File: config.mk
export PLATFORM = ihp-sg13g2
export DESIGN_NAME = dcache_write_buffer_flat
export DESIGN_NICKNAME = d
export VERILOG_FILES = /design/src/rtl/mem_if_pkg.sv /design/src/rtl/dcache_write_buffer_if.sv /design/src/rtl/wb_fifo.sv /design/src/rtl/dcache_write_buffer.sv /design/src/flat_wrapper.sv
export SDC_FILE = /design/constraint.sdc
export NUM_CORES = 1
export LEC_CHECK = 0
export BUFFER_PORTS_ARGS = -buffer_cell sg13g2_buf_4
export CELL_PAD_IN_SITES_DETAIL_PLACEMENT = 1
export CELL_PAD_IN_SITES_GLOBAL_PLACEMENT = 1
export CORE_MARGIN = 25
export CORE_UTILIZATION = 37
export DETAILED_ROUTE_END_ITERATION = 8
export PLACE_DENSITY_LB_ADDON = 0.1
export SYNTH_ARGS = -nofsm -noshare
export SYNTH_HDL_FRONTEND = slang
export SYNTH_SLANG_ARGS = --single-unit
export TNS_END_PERCENT = 50
File: constraint.sdc
create_clock -name clk -period 4.6 [get_ports clk]
set_clock_uncertainty 0.2 [all_clocks]
set_input_delay 0.23 -clock clk [delete_from_list [all_inputs] [get_ports clk]]
set_output_delay 0.23 -clock clk [all_outputs]
set_load 0.05 [all_outputs]
File: src/rtl/mem_if_pkg.sv
// Shared types for the DCache posted-write buffer: entry layout, FSM encoding
// and the word-select boundary used for address matching.
package mem_if_pkg;
  localparam int WORD_LSB      = 2;
  localparam int WB_ADDR_WIDTH = 32;
  localparam int WB_DATA_WIDTH = 32;

  typedef struct packed {
    logic [WB_ADDR_WIDTH-1:0] addr;
    logic [WB_DATA_WIDTH-1:0] data;
  } wb_entry_t;

  typedef enum logic [1:0] {
    IDLE = 2'd0,
    RD   = 2'd1,
    WR   = 2'd2,
    RSP  = 2'd3
  } wb_state_t;
endpackage

File: src/rtl/dcache_write_buffer_if.sv
// Cache-side and memory-side handshake bundle of the write buffer.
// slave = the buffer itself, master = the surrounding cache/memory environment.
interface dcache_write_buffer_if #(
  parameter int ADDR_WIDTH = 32,
  parameter int DATA_WIDTH = 32
);
  logic                  cache_read_request;
  logic                  cache_write_request;
  logic [ADDR_WIDTH-1:0] cache_addr;
  logic [DATA_WIDTH-1:0] cache_write_data;
  logic                  cache_response;
  logic [DATA_WIDTH-1:0] cache_read_data;
  logic                  mem_read_request;
  logic                  mem_write_request;
  logic [ADDR_WIDTH-1:0] mem_addr;
  logic [DATA_WIDTH-1:0] mem_write_data;
  logic                  mem_response;
  logic [DATA_WIDTH-1:0] mem_read_data;
  logic                  empty;

  modport slave (
    input  cache_read_request, cache_write_request, cache_addr, cache_write_data,
    input  mem_response, mem_read_data,
    output cache_response, cache_read_data,
    output mem_read_request, mem_write_request, mem_addr, mem_write_data,
    output empty
  );

  modport master (
    output cache_read_request, cache_write_request, cache_addr, cache_write_data,
    output mem_response, mem_read_data,
    input  cache_response, cache_read_data,
    input  mem_read_request, mem_write_request, mem_addr, mem_write_data,
    input  empty
  );
endinterface

File: src/rtl/wb_fifo.sv
// Store queue for the write buffer. Exposes every slot plus its valid bit so the
// top can forward from entries that are queued or already in flight to memory.
module wb_fifo
  import mem_if_pkg::*;
#(
  parameter int  DEPTH   = 4,
  parameter type entry_t = wb_entry_t,
  localparam int PW      = $clog2(DEPTH)
) (
  input  logic                 clk,
  input  logic                 rst,
  input  logic                 push,
  input  entry_t               push_entry,
  input  logic                 pop,
  output logic                 full,
  output logic [PW:0]          count,
  output logic [PW-1:0]        head,
  output logic [DEPTH-1:0]     valid,
  output entry_t [DEPTH-1:0]   entries
);
  logic [PW-1:0]      tail;
  entry_t [DEPTH-1:0] mem_q;

  always_ff @(posedge clk) begin
    if (rst) begin
      head  <= '0;
      tail  <= '0;
      count <= '0;
      valid <= '0;
    end else begin
      if (pop)  head <= head + PW'(1);
      if (push) tail <= tail + PW'(1);
      count <= count + (PW+1)'(push) - (PW+1)'(pop);
      // When full, head==tail: the push must win over the pop's clear.
      if (pop)  valid[head] <= 1'b0;
      if (push) valid[tail] <= 1'b1;
    end
  end

  always_ff @(posedge clk) begin
    if (push) mem_q[tail] <= push_entry;
  end

  assign entries = mem_q;
  assign full    = (count == (PW+1)'(DEPTH));
endmodule

File: src/rtl/dcache_write_buffer.sv
// Posted-write buffer between the write-through DCache and the memory bus:
// 1-cycle store completion, in-order drain, store-to-load forwarding, read bypass.
module dcache_write_buffer
  import mem_if_pkg::*;
#(
  parameter int DEPTH      = 4,
  parameter int ADDR_WIDTH = 32,
  parameter int DATA_WIDTH = 32
) (
  input  logic                  clk,
  input  logic                  rst,
  dcache_write_buffer_if.slave  bus
);
  localparam int PW = $clog2(DEPTH);

  localparam logic [1:0] ST_IDLE = IDLE;
  localparam logic [1:0] ST_RD   = RD;
  localparam logic [1:0] ST_WR   = WR;
  localparam logic [1:0] ST_RSP  = RSP;

  typedef struct packed {
    logic [ADDR_WIDTH-1:0] addr;
    logic [DATA_WIDTH-1:0] data;
  } entry_t;

  logic [1:0]            state;
  logic                  resp_q;
  logic [DATA_WIDTH-1:0] rdata_q;
  logic                  mem_rd_q, mem_wr_q;
  logic [ADDR_WIDTH-1:0] mem_addr_q;
  logic [DATA_WIDTH-1:0] mem_wdata_q;

  logic                  full, push, pop;
  logic [PW:0]           count;
  logic [PW-1:0]         head;
  logic [DEPTH-1:0]      valid;
  entry_t [DEPTH-1:0]    entries;
  entry_t                head_entry, push_entry;

  logic                  accept, rd_pending, rd_hit, rd_miss;
  logic                  fwd_hit;
  logic [DATA_WIDTH-1:0] fwd_data;
  logic [PW-1:0]         idx;

  wb_fifo #(.DEPTH(DEPTH), .entry_t(entry_t)) u_fifo (
    .clk        (clk),
    .rst        (rst),
    .push       (push),
    .push_entry (push_entry),
    .pop        (pop),
    .full       (full),
    .count      (count),
    .head       (head),
    .valid      (valid),
    .entries    (entries)
  );

  // A request still high during its own response cycle must not be taken again.
  assign accept     = !resp_q;
  assign pop        = (state == ST_WR) && bus.mem_response;
  assign push       = accept && bus.cache_write_request && (!full || pop);
  assign push_entry = '{addr: bus.cache_addr, data: bus.cache_write_data};
  assign head_entry = entries[head];

  // Writes win a simultaneous request; the read is re-evaluated once the write is done.
  assign rd_pending = accept && bus.cache_read_request && !bus.cache_write_request;
  assign rd_hit     = rd_pending && fwd_hit && (state == ST_IDLE || state == ST_WR);
  assign rd_miss    = rd_pending && !fwd_hit && (state == ST_IDLE);

  // Walk oldest to youngest so the last match seen is the youngest store.
  always_comb begin
    fwd_hit  = 1'b0;
    fwd_data = '0;
    idx      = '0;
    for (int i = 0; i < DEPTH; i++) begin
      idx = head + PW'(i);
      if (valid[idx] &&
          entries[idx].addr[ADDR_WIDTH-1:WORD_LSB] == bus.cache_addr[ADDR_WIDTH-1:WORD_LSB]) begin
        fwd_hit  = 1'b1;
        fwd_data = entries[idx].data;
      end
    end
  end

  always_ff @(posedge clk) begin
    if (rst) begin
      state       <= ST_IDLE;
      resp_q      <= 1'b0;
      rdata_q     <= '0;
      mem_rd_q    <= 1'b0;
      mem_wr_q    <= 1'b0;
      mem_addr_q  <= '0;
      mem_wdata_q <= '0;
    end else begin
      resp_q <= push || rd_hit;
      if (rd_hit) rdata_q <= fwd_data;
      case (state)
        ST_IDLE: begin
          if (rd_miss) begin
            state      <= ST_RD;
            mem_rd_q   <= 1'b1;
            mem_addr_q <= bus.cache_addr;
          end else if (count != '0) begin
            state       <= ST_WR;
            mem_wr_q    <= 1'b1;
            mem_addr_q  <= head_entry.addr;
            mem_wdata_q <= head_entry.data;
          end
        end
        ST_RD: begin
          if (bus.mem_response) begin
            mem_rd_q <= 1'b0;
            rdata_q  <= bus.mem_read_data;
            state    <= ST_RSP;
          end
        end
        ST_WR: begin
          if (bus.mem_response) begin
            mem_wr_q <= 1'b0;
            state    <= ST_IDLE;
          end
        end
        ST_RSP: begin
          resp_q <= 1'b1;
          state  <= ST_IDLE;
        end
        default: state <= ST_IDLE;
      endcase
    end
  end

  assign bus.cache_response    = resp_q;
  assign bus.cache_read_data   = rdata_q;
  assign bus.mem_read_request  = mem_rd_q;
  assign bus.mem_write_request = mem_wr_q;
  assign bus.mem_addr          = mem_addr_q;
  assign bus.mem_write_data    = mem_wdata_q;
  assign bus.empty             = (count == '0) && (state == ST_IDLE);
endmodule

File: src/flat_wrapper.sv
// flat-port wrapper written by rule: the top's interface ports become plain ports
module dcache_write_buffer_flat import mem_if_pkg::*;
#(
  parameter int DEPTH      = 4,
  parameter int ADDR_WIDTH = 32,
  parameter int DATA_WIDTH = 32
)
  (clk, rst, bus_cache_read_request, bus_cache_write_request, bus_cache_addr, bus_cache_write_data, bus_mem_response, bus_mem_read_data, bus_cache_response, bus_cache_read_data, bus_mem_read_request, bus_mem_write_request, bus_mem_addr, bus_mem_write_data, bus_empty);
  dcache_write_buffer_if #(.ADDR_WIDTH(ADDR_WIDTH), .DATA_WIDTH(DATA_WIDTH)) bus_i ();
  input  logic clk;
  input  logic rst;
  input wire logic [$bits(bus_i.cache_read_request)-1:0] bus_cache_read_request;
  input wire logic [$bits(bus_i.cache_write_request)-1:0] bus_cache_write_request;
  input wire logic [$bits(bus_i.cache_addr)-1:0] bus_cache_addr;
  input wire logic [$bits(bus_i.cache_write_data)-1:0] bus_cache_write_data;
  input wire logic [$bits(bus_i.mem_response)-1:0] bus_mem_response;
  input wire logic [$bits(bus_i.mem_read_data)-1:0] bus_mem_read_data;
  output wire logic [$bits(bus_i.cache_response)-1:0] bus_cache_response;
  output wire logic [$bits(bus_i.cache_read_data)-1:0] bus_cache_read_data;
  output wire logic [$bits(bus_i.mem_read_request)-1:0] bus_mem_read_request;
  output wire logic [$bits(bus_i.mem_write_request)-1:0] bus_mem_write_request;
  output wire logic [$bits(bus_i.mem_addr)-1:0] bus_mem_addr;
  output wire logic [$bits(bus_i.mem_write_data)-1:0] bus_mem_write_data;
  output wire logic [$bits(bus_i.empty)-1:0] bus_empty;
  assign bus_i.cache_read_request = bus_cache_read_request;
  assign bus_i.cache_write_request = bus_cache_write_request;
  assign bus_i.cache_addr = bus_cache_addr;
  assign bus_i.cache_write_data = bus_cache_write_data;
  assign bus_i.mem_response = bus_mem_response;
  assign bus_i.mem_read_data = bus_mem_read_data;
  assign bus_cache_response = bus_i.cache_response;
  assign bus_cache_read_data = bus_i.cache_read_data;
  assign bus_mem_read_request = bus_i.mem_read_request;
  assign bus_mem_write_request = bus_i.mem_write_request;
  assign bus_mem_addr = bus_i.mem_addr;
  assign bus_mem_write_data = bus_i.mem_write_data;
  assign bus_empty = bus_i.empty;
  dcache_write_buffer #(.DEPTH(DEPTH), .ADDR_WIDTH(ADDR_WIDTH), .DATA_WIDTH(DATA_WIDTH)) u_core (.clk(clk), .rst(rst), .bus(bus_i));
endmodule
==> results of run 1 <==
==> critical path, cell delays in order (launching register included) <==
cell	delay, ns
dfrbpq_1	0.23
buf_2	0.20
buf_1	0.31
buf_1	0.28
mux4_1	0.29
xnor2_1	0.15
and2_1	0.14
nand4_1	0.15
nor4_2	0.12
and3_2	0.26
nand3b_1	0.18
nand3b_1	0.48
buf_1	0.25
or4_1	0.25
nand3_1	0.06
==> power by group <==
part / internal [mW] / switching, mW / total, mW
clock: 1.80 / 1.01 / 2.81
combinational: 1.86 / 1.77 / 3.63
sequential: 5.69 / 0.621 / 6.31
==> stage by stage <==
stage          setup slack [ns]  cell area (µm²)  hold slack (ns)
6_report                  0.920            52400           0.0900
3_5_place_dp              0.937            48300           0.0936
2_1_floorplan              2.37            46800           0.0722
5_1_grt                   0.712            52400           0.0541
4_1_cts                   0.931            52400           0.0354
3_3_place_gp               1.07            48300           0.0895
==> kinds of logic (layout without fill, tap and decap cells) <==
family,after synthesis,after routing,share of synthesized area (%)
AOI/OAI and AO/OA,271,271,6.24
buffers and inverters,306,632,7.64
and+or+nand+nor,607,607,12.4
DFF,368,368,40.9
other,1,368,0.0165
xor gates and xnor gates,109,109,3.59
muxes,638,638,29.2
==> cell usage in the layout, fill, tap and decap left out, types with 25 or more instances in the layout <==
master         synthesis  routed
tiehi                  1     368
dfrbpq_1             368     368
dlygate4sd3_1          0      94
nor2b_1               40      40
nand4_1               25      25
buf_4                 13     200
o21ai_1              105     105
nand2_1              158     158
buf_16                16      57
and2_1                54      54
a221oi_1              40      40
inv_1                 27      27
xnor2_1               98      98
mux2_1               571     571
nand3_1               58      58
a21oi_1               97      97
mux4_1                65      65
nand2b_1              65      65
nor2_1                73      73
nor3_1                53      53
buf_1                176     232
or4_1                 36      36
==> worst paths after layout <==
check / startpoint / to / slack, ns / cells past startpoint
min reg2reg: u_core.u_fifo.entries[174]$_DFFE_PP_ / u_core.u_fifo.entries[174]$_DFFE_PP_ / 0.10 / 2
max: u_core.u_fifo.head[1]$_SDFFE_PP0P_ / u_core.bus.cache_read_data[28]$_SDFF_PP0_ / 0.92 / 14
max reg2reg: u_core.u_fifo.head[1]$_SDFFE_PP0P_ / u_core.bus.cache_read_data[28]$_SDFF_PP0_ / 0.92 / 14
min: bus_cache_addr[25] / u_core.bus.mem_addr[25]$_SDFFE_PP0P_ / 0.09 / 4
==> cells in the mapped netlist, drive strengths merged, types with 8 or more instances <==
cell type	count
nor3	54
nor2	73
or4	36
mux4	65
a22oi	19
nor4	21
inv	30
or2	8
xor2	11
nor2b	41
nand2b	65
nand3	58
dfrbpq	368
nand4	25
a221oi	40
a21o	8
mux2	573
o21ai	105
and2	54
a21oi	99
xnor2	98
buf	276
nand2	158
==> metal layers <==
metal / up-vias / track usage (%) / wire length (µm)
Metal1: 9565 / - / -
Metal2: 8880 / 22.3 / 59500
Metal3: 215 / 14.8 / 50000
Metal4: 0 / 0.395 / 2670
Metal5: - / 0 / 0
==> area by class of cell <==
cell class / count / area, µm²
inverter: 30 / 169
tie: 368 / 2670
timing repair buffer: 545 / 6290
clock buffer: 57 / 2590
multi-input combinational: 1625 / 22700
sequential: 368 / 18000
fill: 7636 / 64800
==> sequential cells by signal (all words and copies together), names as in the netlist <==
| register | flops |
|---|---|
| u_core.u_fifo.valid | 4 |
| u_core.bus.cache_response | 1 |
| u_core.u_fifo.count | 3 |
| u_core.state | 2 |
| u_core.bus.mem_addr | 32 |
| u_core.bus.cache_read_data | 32 |
| u_core.u_fifo.head | 2 |
| u_core.bus.mem_read_request | 1 |
| u_core.u_fifo.entries | 256 |
| u_core.u_fifo.tail | 2 |
| u_core.bus.mem_write_request | 1 |
| u_core.bus.mem_write_data | 32 |
==> what timing repair did <==
item / CTS / global route
hold endpoints to repair: 238 / 0
hold buffers: 94 / 0
setup endpoints to repair: 0 / 0
resized for setup: 0 / 0
==> results.py, run 1 <==
metrics = {
    "status": {
        "outcome": "finished clean",
    },
    "final_layout": {
        "drive_gt1_share_pct": 9.72,
        "stdcell_count": 2993,
        "antenna_cells": 0,
        "utilization_pct": 44.7,
        "syn2layout_area_growth_pct": 18.9,
        "fin_nets": 3094,
    },
    "floorplan": {
        "die_w_um": 395,
        "ioPinCount": 201,
        "die_h_um": 395,
        "row_count": 90,
        "core-area_um2": 117000,
        "initial_core_util_pct": 37.6,
        "tapCellCount": 0,
        "die_area_um2": 156000,
    },
    "pwr": {
        "p_leak_nw": 4170,
        "power.density_nw_per_um2": 243,
        "p_total_mw": 12.7,
        "irDropWorstVdd_v": 0.00366,
    },
    "timing": {
        "drv_fanout": 0,
        "tightest_slew_ns": 0.669,
        "setup_tns_ns": 0,
        "hold_viol": 0,
        "rsz0062_at_grt": "no",
        "setup_viol": 0,
        "post-route-period-util_pct": 80.0,
        "max_slew_margin_pct": 73.3,
        "fin_crit_ns": 3.68,
        "fmax_mhz": 272,
        "drv_slew": 0,
    },
    "routing": {
        "num_vias": 18700,
        "dr.pass1.iters": 5,
        "drc_errors": 0,
        "wl_per_cell_um": 37.5,
        "ant_nets": 0,
        "wirelength_um": 112000,
        "drt_iter0_drc": 827,
        "via_per_inst": 6.23,
    },
    "synth": {
        "yosys.area.top_type_share_pct": 40.9,
        "synth_area_um2": 44100,
        "syn_avg_cell_area_um2": 19.2,
        "synth.ff_latch_count": 368,
        "ys_seq_area_share_pct": 40.9,
        "synth_area_leaders": "dfrbpq_1 41%, mux2_1 23%, mux4_1 5.6%",
        "ys_types": 39,
        "synth_warnings": 1,
        "ys.flop_type": "dfrbpq_1",
        "yosysTopAreaCell": "dfrbpq_1",
        "syn_inst": 2300,
    },
    "cts": {
        "cts_tree": "done",
        "cts_buffer_depth": 3,
        "clk_latency_ns": 0.30,
        "cts_root_buf": "buf_16",
        "numCtsBuffers": 55,
        "cts_sinks": 368,
        "path_clk_slew_ns": 0.03,
        "htree_levels": 3,
        "cts_setup_buffers": 0,
    },
    "global_route": {
        "grt_pass1_wl_um": 163000,
        "grt_usage_pct": 9.18,
        "antenna_found_initial": 0,
        "overflow": 0,
        "grt_max_degree": 9,
        "grt_pass1_vias": 20600,
    },
    "worst_setup_path": {
        "arrival_ns": 3.65,
        "crit_path_max_fanout": 8,
        "cp-start-kind": "register",
        "endpoint_kind": "register",
        "setup.worst_path.class": "reg2reg",
        "required_ns": 4.57,
    },
    "place": {
        "port_buffers": 200,
        "dpl.hpwl_um": 91000,
        "dp.cells": 2842,
        "gp_congestion": 0.519,
    },
    "run": {
        "max_cap_viol_count": 0,
    },
    "min_path": {
        "min_path_type": "in2reg",
    },
}
No activity file was read; power rests on OpenSTA's default activity.
==> run 2, diff against run 1 <==
--- a/config.mk
+++ b/config.mk
@@ -5,6 +5,7 @@
 export SDC_FILE = /design/constraint.sdc
 export NUM_CORES = 1
 export LEC_CHECK = 0
+export ABC_AREA = 1
 export BUFFER_PORTS_ARGS = -buffer_cell sg13g2_buf_4
 export CELL_PAD_IN_SITES_DETAIL_PLACEMENT = 1
 export CELL_PAD_IN_SITES_GLOBAL_PLACEMENT = 1
==> constraint.sdc (replaced) <==
create_clock -name clk -period 3.8 [get_ports clk]
set_clock_uncertainty 0.2 [all_clocks]
set_input_delay 0.19 -clock clk [delete_from_list [all_inputs] [get_ports clk]]
set_output_delay 0.19 -clock clk [all_outputs]
set_load 0.05 [all_outputs]
==> run 2 against run 1 <==
  * The run now ends with max-fanout violations unresolved
  * Area after synthesis is 13% higher
  * Count of clock-buffer cells in the layout stayed put
  * Sequential share of layout area is 3.6 points lower
  * Cell area is 12% higher
  * Worst setup slack worse by 0.57 ns
  * First-iteration DRC count is 66% higher
  * Via count is 47% higher
  * Largest cell class unchanged
  * Largest power group is now combinational cells
  * Highest routed layer is now Metal5
==> results.py, run 2 <==
metrics = {
    "worst_setup_path": {
        "crit_path_max_fanout": 8,
        "path_common_cell": "nand2_1",
        "slowest_stage": "nand2_1",
        "required_ns": 3.77,
        "critPathTopFamily": "simple AND/OR/NAND/NOR gates",
        "crit_buf_inv": 4,
        "setup.worst_path.class": "reg2reg",
        "arrival_ns": 3.42,
        "path_cells": "buf_2 > nand2_1 > nand2_2 > buf_2 > buf_1 > nand2_1 > nand2_1 > xnor2_1 > nand2_2 > nor2_1 > nand2_1 > nor2_1 > nand2_1 > buf_2 > nand3_1 > nand2_1 > nand2_1 > nand2_1 > nand2_2 > a21oi_2",
        "crit_path_max_incr_delay_ns": 0.44,
        "cp-start-kind": "register",
        "endpoint_kind": "register",
    },
    "synth": {
        "synth_most_common_cell": "nand2_1",
        "syn_avg_cell_area_um2": 12.5,
        "syn_inst": 3993,
        "synth_warnings": 1,
        "synth_area_leaders": "dfrbpq_1 36%, nand2_1 18%, o21ai_1 9.4%",
        "ys_seq_area_share_pct": 36.1,
        "synth.ff_latch_count": 368,
        "ys_types": 31,
        "synth_area_um2": 49900,
        "yosys.area.top_type_share_pct": 36.1,
        "netlist_top_cells_count": "1232 x nand2_1, 516 x o21ai_1, 368 x dfrbpq_1, 334 x nor2_1, 283 x inv_1",
        "yosysTopAreaCell": "dfrbpq_1",
        "ys.flop_type": "dfrbpq_1",
    },
    "final_layout": {
        "drive_gt1_share_pct": 11.7,
        "fin_nets": 4924,
        "largest_reg_flops": 256,
        "syn2layout_area_growth_pct": 17.3,
        "final_cell_mix": "1232 x nand2_1, 516 x o21ai_1, 369 x buf_1",
        "mostFrequentLayoutCell": "nand2_1",
        "num-fill-cells": 10000,
    },
    "routing": {
        "wl_per_cell_um": 29.1,
        "routed-wl-metal3_um": 59500,
        "via_per_inst": 5.69,
        "ant_nets": 0,
        "num_vias": 27400,
        "drc_errors": 0,
        "wirelength_um": 141000,
        "top_layer": "Metal5",
        "wl_metal2_um": 77400,
        "dr.pass1.iters": 5,
        "dr_wl_metal4_um": 3580,
        "drt_iter0_drc": 1372,
    },
    "min_path": {
        "min_path_type": "in2reg",
    },
    "timing": {
        "drv_fanout": 1,
        "fin_crit_ns": 3.45,
        "setup_tns_ns": 0,
        "fmax_mhz": 290,
        "post-route-period-util_pct": 90.7,
        "setup_viol": 0,
        "drv_slew": 0,
        "rsz0062_at_grt": "no",
        "timing.final.ws_setup_ns": 0.354,
        "hold_viol": 0,
        "max_slew_margin_pct": 76.6,
        "tightest_slew_ns": 0.587,
    },
    "global_route": {
        "antenna_found_initial": 0,
        "overflow": 0,
        "grt_pass1_vias": 28100,
        "grt_max_degree": 9,
        "grt_usage_pct": 10.3,
        "grt_pass1_wl_um": 207000,
    },
    "pwr": {
        "swShare_pct": 37.6,
        "internal-power_mw": 12.4,
        "p_seq_share_pct": 41.1,
        "p_total_mw": 19.9,
        "irDropWorstVdd_v": 0.0237,
        "pwr-share-comb_pct": 41.7,
        "power.density_nw_per_um2": 340,
        "p_leak_nw": 4470,
        "clkPwrFrac_pct": 17.2,
        "p_sw_mw": 7.49,
    },
    "place": {
        "gp_congestion": 0.526,
        "port_buffers": 200,
        "pre_cts_ws_ns": 0.157,
        "dpl.hpwl_um": 117000,
    },
    "status": {
        "outcome": "complete, but fails checks",
        "violations": "max-fanout violations",
    },
    "floorplan": {
        "die_h_um": 417,
        "die_w_um": 417,
        "tapCellCount": 0,
        "row_count": 96,
        "die_area_um2": 174000,
        "initial_core_util_pct": 37.5,
        "core-area_um2": 133000,
        "ioPinCount": 201,
    },
    "run": {
        "max_cap_viol_count": 0,
    },
    "cts": {
        "cts_sinks": 368,
        "path_clk_slew_ns": 0.03,
        "htree_levels": 3,
        "numCtsBuffers": 55,
        "clk_latency_ns": 0.30,
        "cts_tree": "done",
        "cts_setup_buffers": 0,
        "cts_root_buf": "buf_16",
        "cts_buffer_depth": 3,
    },
}
[run 2: logic make-up after synthesis]
family                    after synthesis  share of synthesized area [%]
xor gates and xnor gates               49                           1.42
AOI/OAI and AO/OA                     788                           14.9
and+or+nand+nor                      2207                           36.0
buffers and inverters                 580                           11.5
DFF                                   368                           36.1
other                                   1                         0.0145
[run 2: metal layers]
layer / up-vias / track usage (%)
Metal1: 14300 / -
Metal2: 12700 / 26.1
Metal5: - / 0
Metal3: 379 / 16.0
Metal4: 4 / 0.248
[run 2: tightest hold or removal path: cells and delay by family]
| family | cells | cell delay (ns) |
|---|---|---|
| compound gates | 1 | 0.09 |
| buf+inv | 2 | 0.24 |
[run 2: worst paths after layout]
check	start	to	slack, ns	cells past startpoint
worst max-delay path	u_core.u_fifo.head[1]$_SDFFE_PP0P_	u_core.bus.cache_read_data[18]$_SDFF_PP0_	0.35	20
worst min-delay path	bus_cache_addr[23]	u_core.u_fifo.entries[119]$_DFFE_PP_	0.08	3
worst max register to register	u_core.u_fifo.head[1]$_SDFFE_PP0P_	u_core.bus.cache_read_data[18]$_SDFF_PP0_	0.35	20
worst min register to register	u_core.u_fifo.entries[138]$_DFFE_PP_	u_core.u_fifo.entries[138]$_DFFE_PP_	0.09	2
[run 2: layout make-up]
type / count / area (µm²) / area share, %
multi-input cells: 3044 / 26100 / 44.6
repair buffers: 695 / 7480 / 12.8
inverters: 291 / 1640 / 2.80
diodes: 1 / 5.44 / 0.00929
tie cells: 368 / 2670 / 4.56
flip-flops and latches: 368 / 18000 / 30.8
clock buffers: 57 / 2590 / 4.42
[run 2: timing repair]
item | 4_1_cts | 5_1_grt
endpoints found under the setup margin | 0 | 16
hold endpoints to repair | 228 | 0
gates resized for setup | 0 | 2
hold buffers | 97 | 0
[run 2: power groups by stage]
| stage | Clock (mW) | Combinational (mW) | Sequential [mW] |
|---|---|---|---|
| after floorplan | 0 | 5.53 | 8.48 |
| after global placement | 0 | 8.09 | 8.23 |
| after detailed placement | 0 | 8.22 | 8.24 |
| final | 3.41 | 8.29 | 8.18 |
| after global routing | 3.61 | 9.28 | 8.33 |
| after CTS | 3.46 | 8.33 | 8.20 |
[run 2: per-stage QoR]
step / hold WS, ns / area, µm² / utilization [%] / std cells
after floorplan: 0.0679 / 52600 / - / 4360
after global placement: 0.0780 / 54400 / 40.9 / 4669
after detailed placement: 0.0817 / 54400 / 40.9 / 4669
after CTS: 0.0306 / 58600 / 44.0 / 4823
after global routing: 0.0348 / 58600 / 44.0 / 4823
final: 0.0784 / 58600 / 44.0 / 4824
==> run 3, diff against run 2 <==
==> constraint.sdc (replaced) <==
create_clock -name clk -period 4.05 [get_ports clk]
set_clock_uncertainty 0.2 [all_clocks]
set_input_delay 0.2025 -clock clk [delete_from_list [all_inputs] [get_ports clk]]
set_output_delay 0.2025 -clock clk [all_outputs]
set_load 0.05 [all_outputs]
==> run 3 against run 2 <==
  * The run now ends clean
  * Critical path depth increased by 1
  * Hold slack improved by 0.0085 ns
  * Largest power group unchanged
  * Fmax decreased by 1.4%
  * Sequential cell count unchanged
  * Power decreased by 6.2%
  * Sequential share of layout area about the same
  * First-iteration DRC count decreased by 5.8%
  * Via count decreased by 0.60%
  * Non-clock buffer count increased by 1
  * Die area unchanged
  * Count of clock-buffer cells in the layout unchanged
  * Core utilization about the same
==> results.py, run 3 (synthesis gave the netlist of run 2 again) <==
metrics = {
    "routing": {
        "drc_errors": 0,
        "dr.pass1.iters": 5,
        "ant_nets": 0,
        "num_vias": 27300,
        "wirelength_um": 140000,
        "via_per_inst": 5.65,
        "wl_per_cell_um": 28.9,
        "drt_iter0_drc": 1293,
    },
    "timing": {
        "setup_viol": 0,
        "setup_tns_ns": 0,
        "tightest_slew_ns": 0.560,
        "fmax_mhz": 286,
        "post-route-period-util_pct": 86.3,
        "hold_viol": 0,
        "fin_crit_ns": 3.50,
        "rsz0062_at_grt": "no",
        "max_slew_margin_pct": 77.7,
        "drv_fanout": 0,
        "drv_slew": 0,
        "timing.final.ws_setup_ns": 0.554,
    },
    "worst_setup_path": {
        "ff2ff_setup_slack_ns": 0.55,
        "cp-start-kind": "register",
        "r2r_cells": 21,
        "slowest_stage": "buf_1",
        "endpoint_kind": "register",
        "crit_buf_inv": 7,
        "setup.worst_path.class": "reg2reg",
        "r2r-end": "u_core.bus.cache_read_data[18]$_SDFF_PP0_",
        "path_depth": 21,
        "path_cells": "buf_1 > buf_1 > buf_1 > nand3_1 > nand2_1 > xnor2_1 > nor2_1 > nand2_1 > nor2_1 > nand2_1 > nor2_1 > buf_2 > buf_2 > buf_1 > buf_1 > nand3_1 > nand2_1 > nand2_1 > nand2_1 > nand2_2 > a21oi_2",
        "critPathTopFamily": "buffers and inverters",
        "arrival_ns": 3.47,
        "crit_path_max_fanout": 8,
        "path_common_cell": "nand2_1",
        "required_ns": 4.02,
        "crit_path_max_incr_delay_ns": 0.28,
        "reg2reg_from": "u_core.u_fifo.head[1]$_SDFFE_PP0P_",
    },
    "cts": {
        "cts_buffer_depth": 3,
        "numCtsBuffers": 55,
        "path_clk_slew_ns": 0.03,
        "clk_latency_ns": 0.30,
        "cts_root_buf": "buf_16",
        "htree_levels": 3,
        "cts_sinks": 368,
        "cts_tree": "done",
    },
    "global_route": {
        "grt_pass1_vias": 27900,
        "antenna_found_initial": 0,
        "grt_max_degree": 9,
        "overflow": 0,
        "grt_usage_pct": 10.2,
        "grt_pass1_wl_um": 206000,
    },
    "final_layout": {
        "fin_nets": 4925,
        "multi_input_area_um2": 26100,
        "mostFrequentLayoutCell": "nand2_1",
        "antenna_cells": 0,
        "drive_gt1_share_pct": 11.6,
        "syn2layout_area_growth_pct": 17.3,
        "final_cell_mix": "1232 x nand2_1, 516 x o21ai_1, 373 x buf_1",
        "num-fill-cells": 10000,
        "largest_reg_flops": 256,
        "regArea_um2": 18000,
    },
    "place": {
        "gp_congestion": 0.510,
        "pre_cts_ws_ns": 0.500,
        "dpl.hpwl_um": 116000,
        "port_buffers": 200,
    },
    "pwr": {
        "swShare_pct": 37.6,
        "clkPwrFrac_pct": 17.3,
        "irDropWorstVdd_v": 0.0356,
        "p_seq_share_pct": 41.1,
        "pwr-share-comb_pct": 41.6,
        "internal-power_mw": 11.6,
        "power.density_nw_per_um2": 318,
        "p_sw_mw": 7.01,
        "p_leak_nw": 4460,
    },
    "status": {
        "outcome": "finished clean",
    },
    "floorplan": {
        "die_area_um2": 174000,
        "initial_core_util_pct": 37.5,
        "die_w_um": 417,
        "die_h_um": 417,
        "ioPinCount": 201,
        "tapCellCount": 0,
        "row_count": 96,
        "core-area_um2": 133000,
    },
    "min_path": {
        "min_path_type": "reg2reg",
        "worstHoldStart": "u_core.u_fifo.entries[5]$_DFFE_PP_",
        "hold_end": "u_core.u_fifo.entries[5]$_DFFE_PP_",
        "hold_depth": 2,
    },
    "run": {
        "max_cap_viol_count": 0,
    },
}
## run 3: power groups by stage
stage	Combinational [mW]	Clock (mW)	Sequential, mW
CTS	7.79	3.25	7.69
finish	7.77	3.22	7.67
detailed placement	7.68	0	7.72
floorplan	5.19	0	7.95
global placement	7.56	0	7.70
global route	8.69	3.40	7.81
## run 3: worst max path at each step
stage	end	from	slack [ns]
2_1_floorplan	u_core.bus.mem_write_data[12]$_SDFFE_PP0P_	u_core.u_fifo.head[1]$_SDFFE_PP0P_	1.98
3_3_place_gp	u_core.bus.cache_read_data[14]$_SDFF_PP0_	u_core.u_fifo.head[1]$_SDFFE_PP0P_	0.58
3_5_place_dp	u_core.bus.cache_read_data[18]$_SDFF_PP0_	u_core.u_fifo.head[0]$_SDFFE_PP0P_	0.50
4_1_cts	u_core.bus.cache_read_data[18]$_SDFF_PP0_	u_core.u_fifo.head[0]$_SDFFE_PP0P_	0.51
5_1_grt	u_core.bus.cache_read_data[18]$_SDFF_PP0_	u_core.u_fifo.head[0]$_SDFFE_PP0P_	0.21
6_report	u_core.bus.cache_read_data[18]$_SDFF_PP0_	u_core.u_fifo.head[1]$_SDFFE_PP0P_	0.55
## run 3: metrics by stage
stage                     total power, mW  cell area, µm²  util [%]  cells  hold slack, ns
after floorplan                      13.1           52600         -   4360          0.0679
after global placement               15.3           54400      40.9   4669          0.0771
after detailed placement             15.4           54400      40.9   4669          0.0818
after CTS                            18.7           58600      44.0   4824          0.0489
after global routing                 19.9           58600      44.0   4824          0.0480
final                                18.6           58600      44.0   4824          0.0869
## run 3: cell type report
cell class / instances / area share (%)
inverters: 291 / 2.80
repair buffers: 696 / 12.8
tie cells: 368 / 4.56
flip-flops and latches: 368 / 30.8
clock buffers: 57 / 4.41
multi-input cells: 3044 / 44.6
## run 3: per-layer routing
metal / GRT usage (%) / up-vias / wire length (µm)
Metal1: - / 14300 / -
Metal2: 26.0 / 12500 / 76600
Metal3: 15.9 / 399 / 59000
Metal4: 0.0964 / 4 / 4040
Metal5: 0 / - / 33
## run 3: worst register-to-register path, stage by stage, from the launching register on
cell and delay (ns):
dfrbpq_1 0.25, buf_1 0.29, buf_1 0.26, buf_1 0.23, nand3_1 0.13, nand2_1 0.16
xnor2_1 0.15, nor2_1 0.10, nand2_1 0.07, nor2_1 0.07, nand2_1 0.09, nor2_1 0.18
buf_2 0.16, buf_2 0.14, buf_1 0.23, buf_1 0.26, nand3_1 0.12, nand2_1 0.06
nand2_1 0.05, nand2_1 0.06, nand2_2 0.05, a21oi_2 0.07
## run 3: what timing repair did
item	in CTS	in global routing
hold endpoints to repair	215	0
setup buffers	0	0
hold buffers	98	0
setup endpoints to repair	0	0
gates resized for setup	0	0
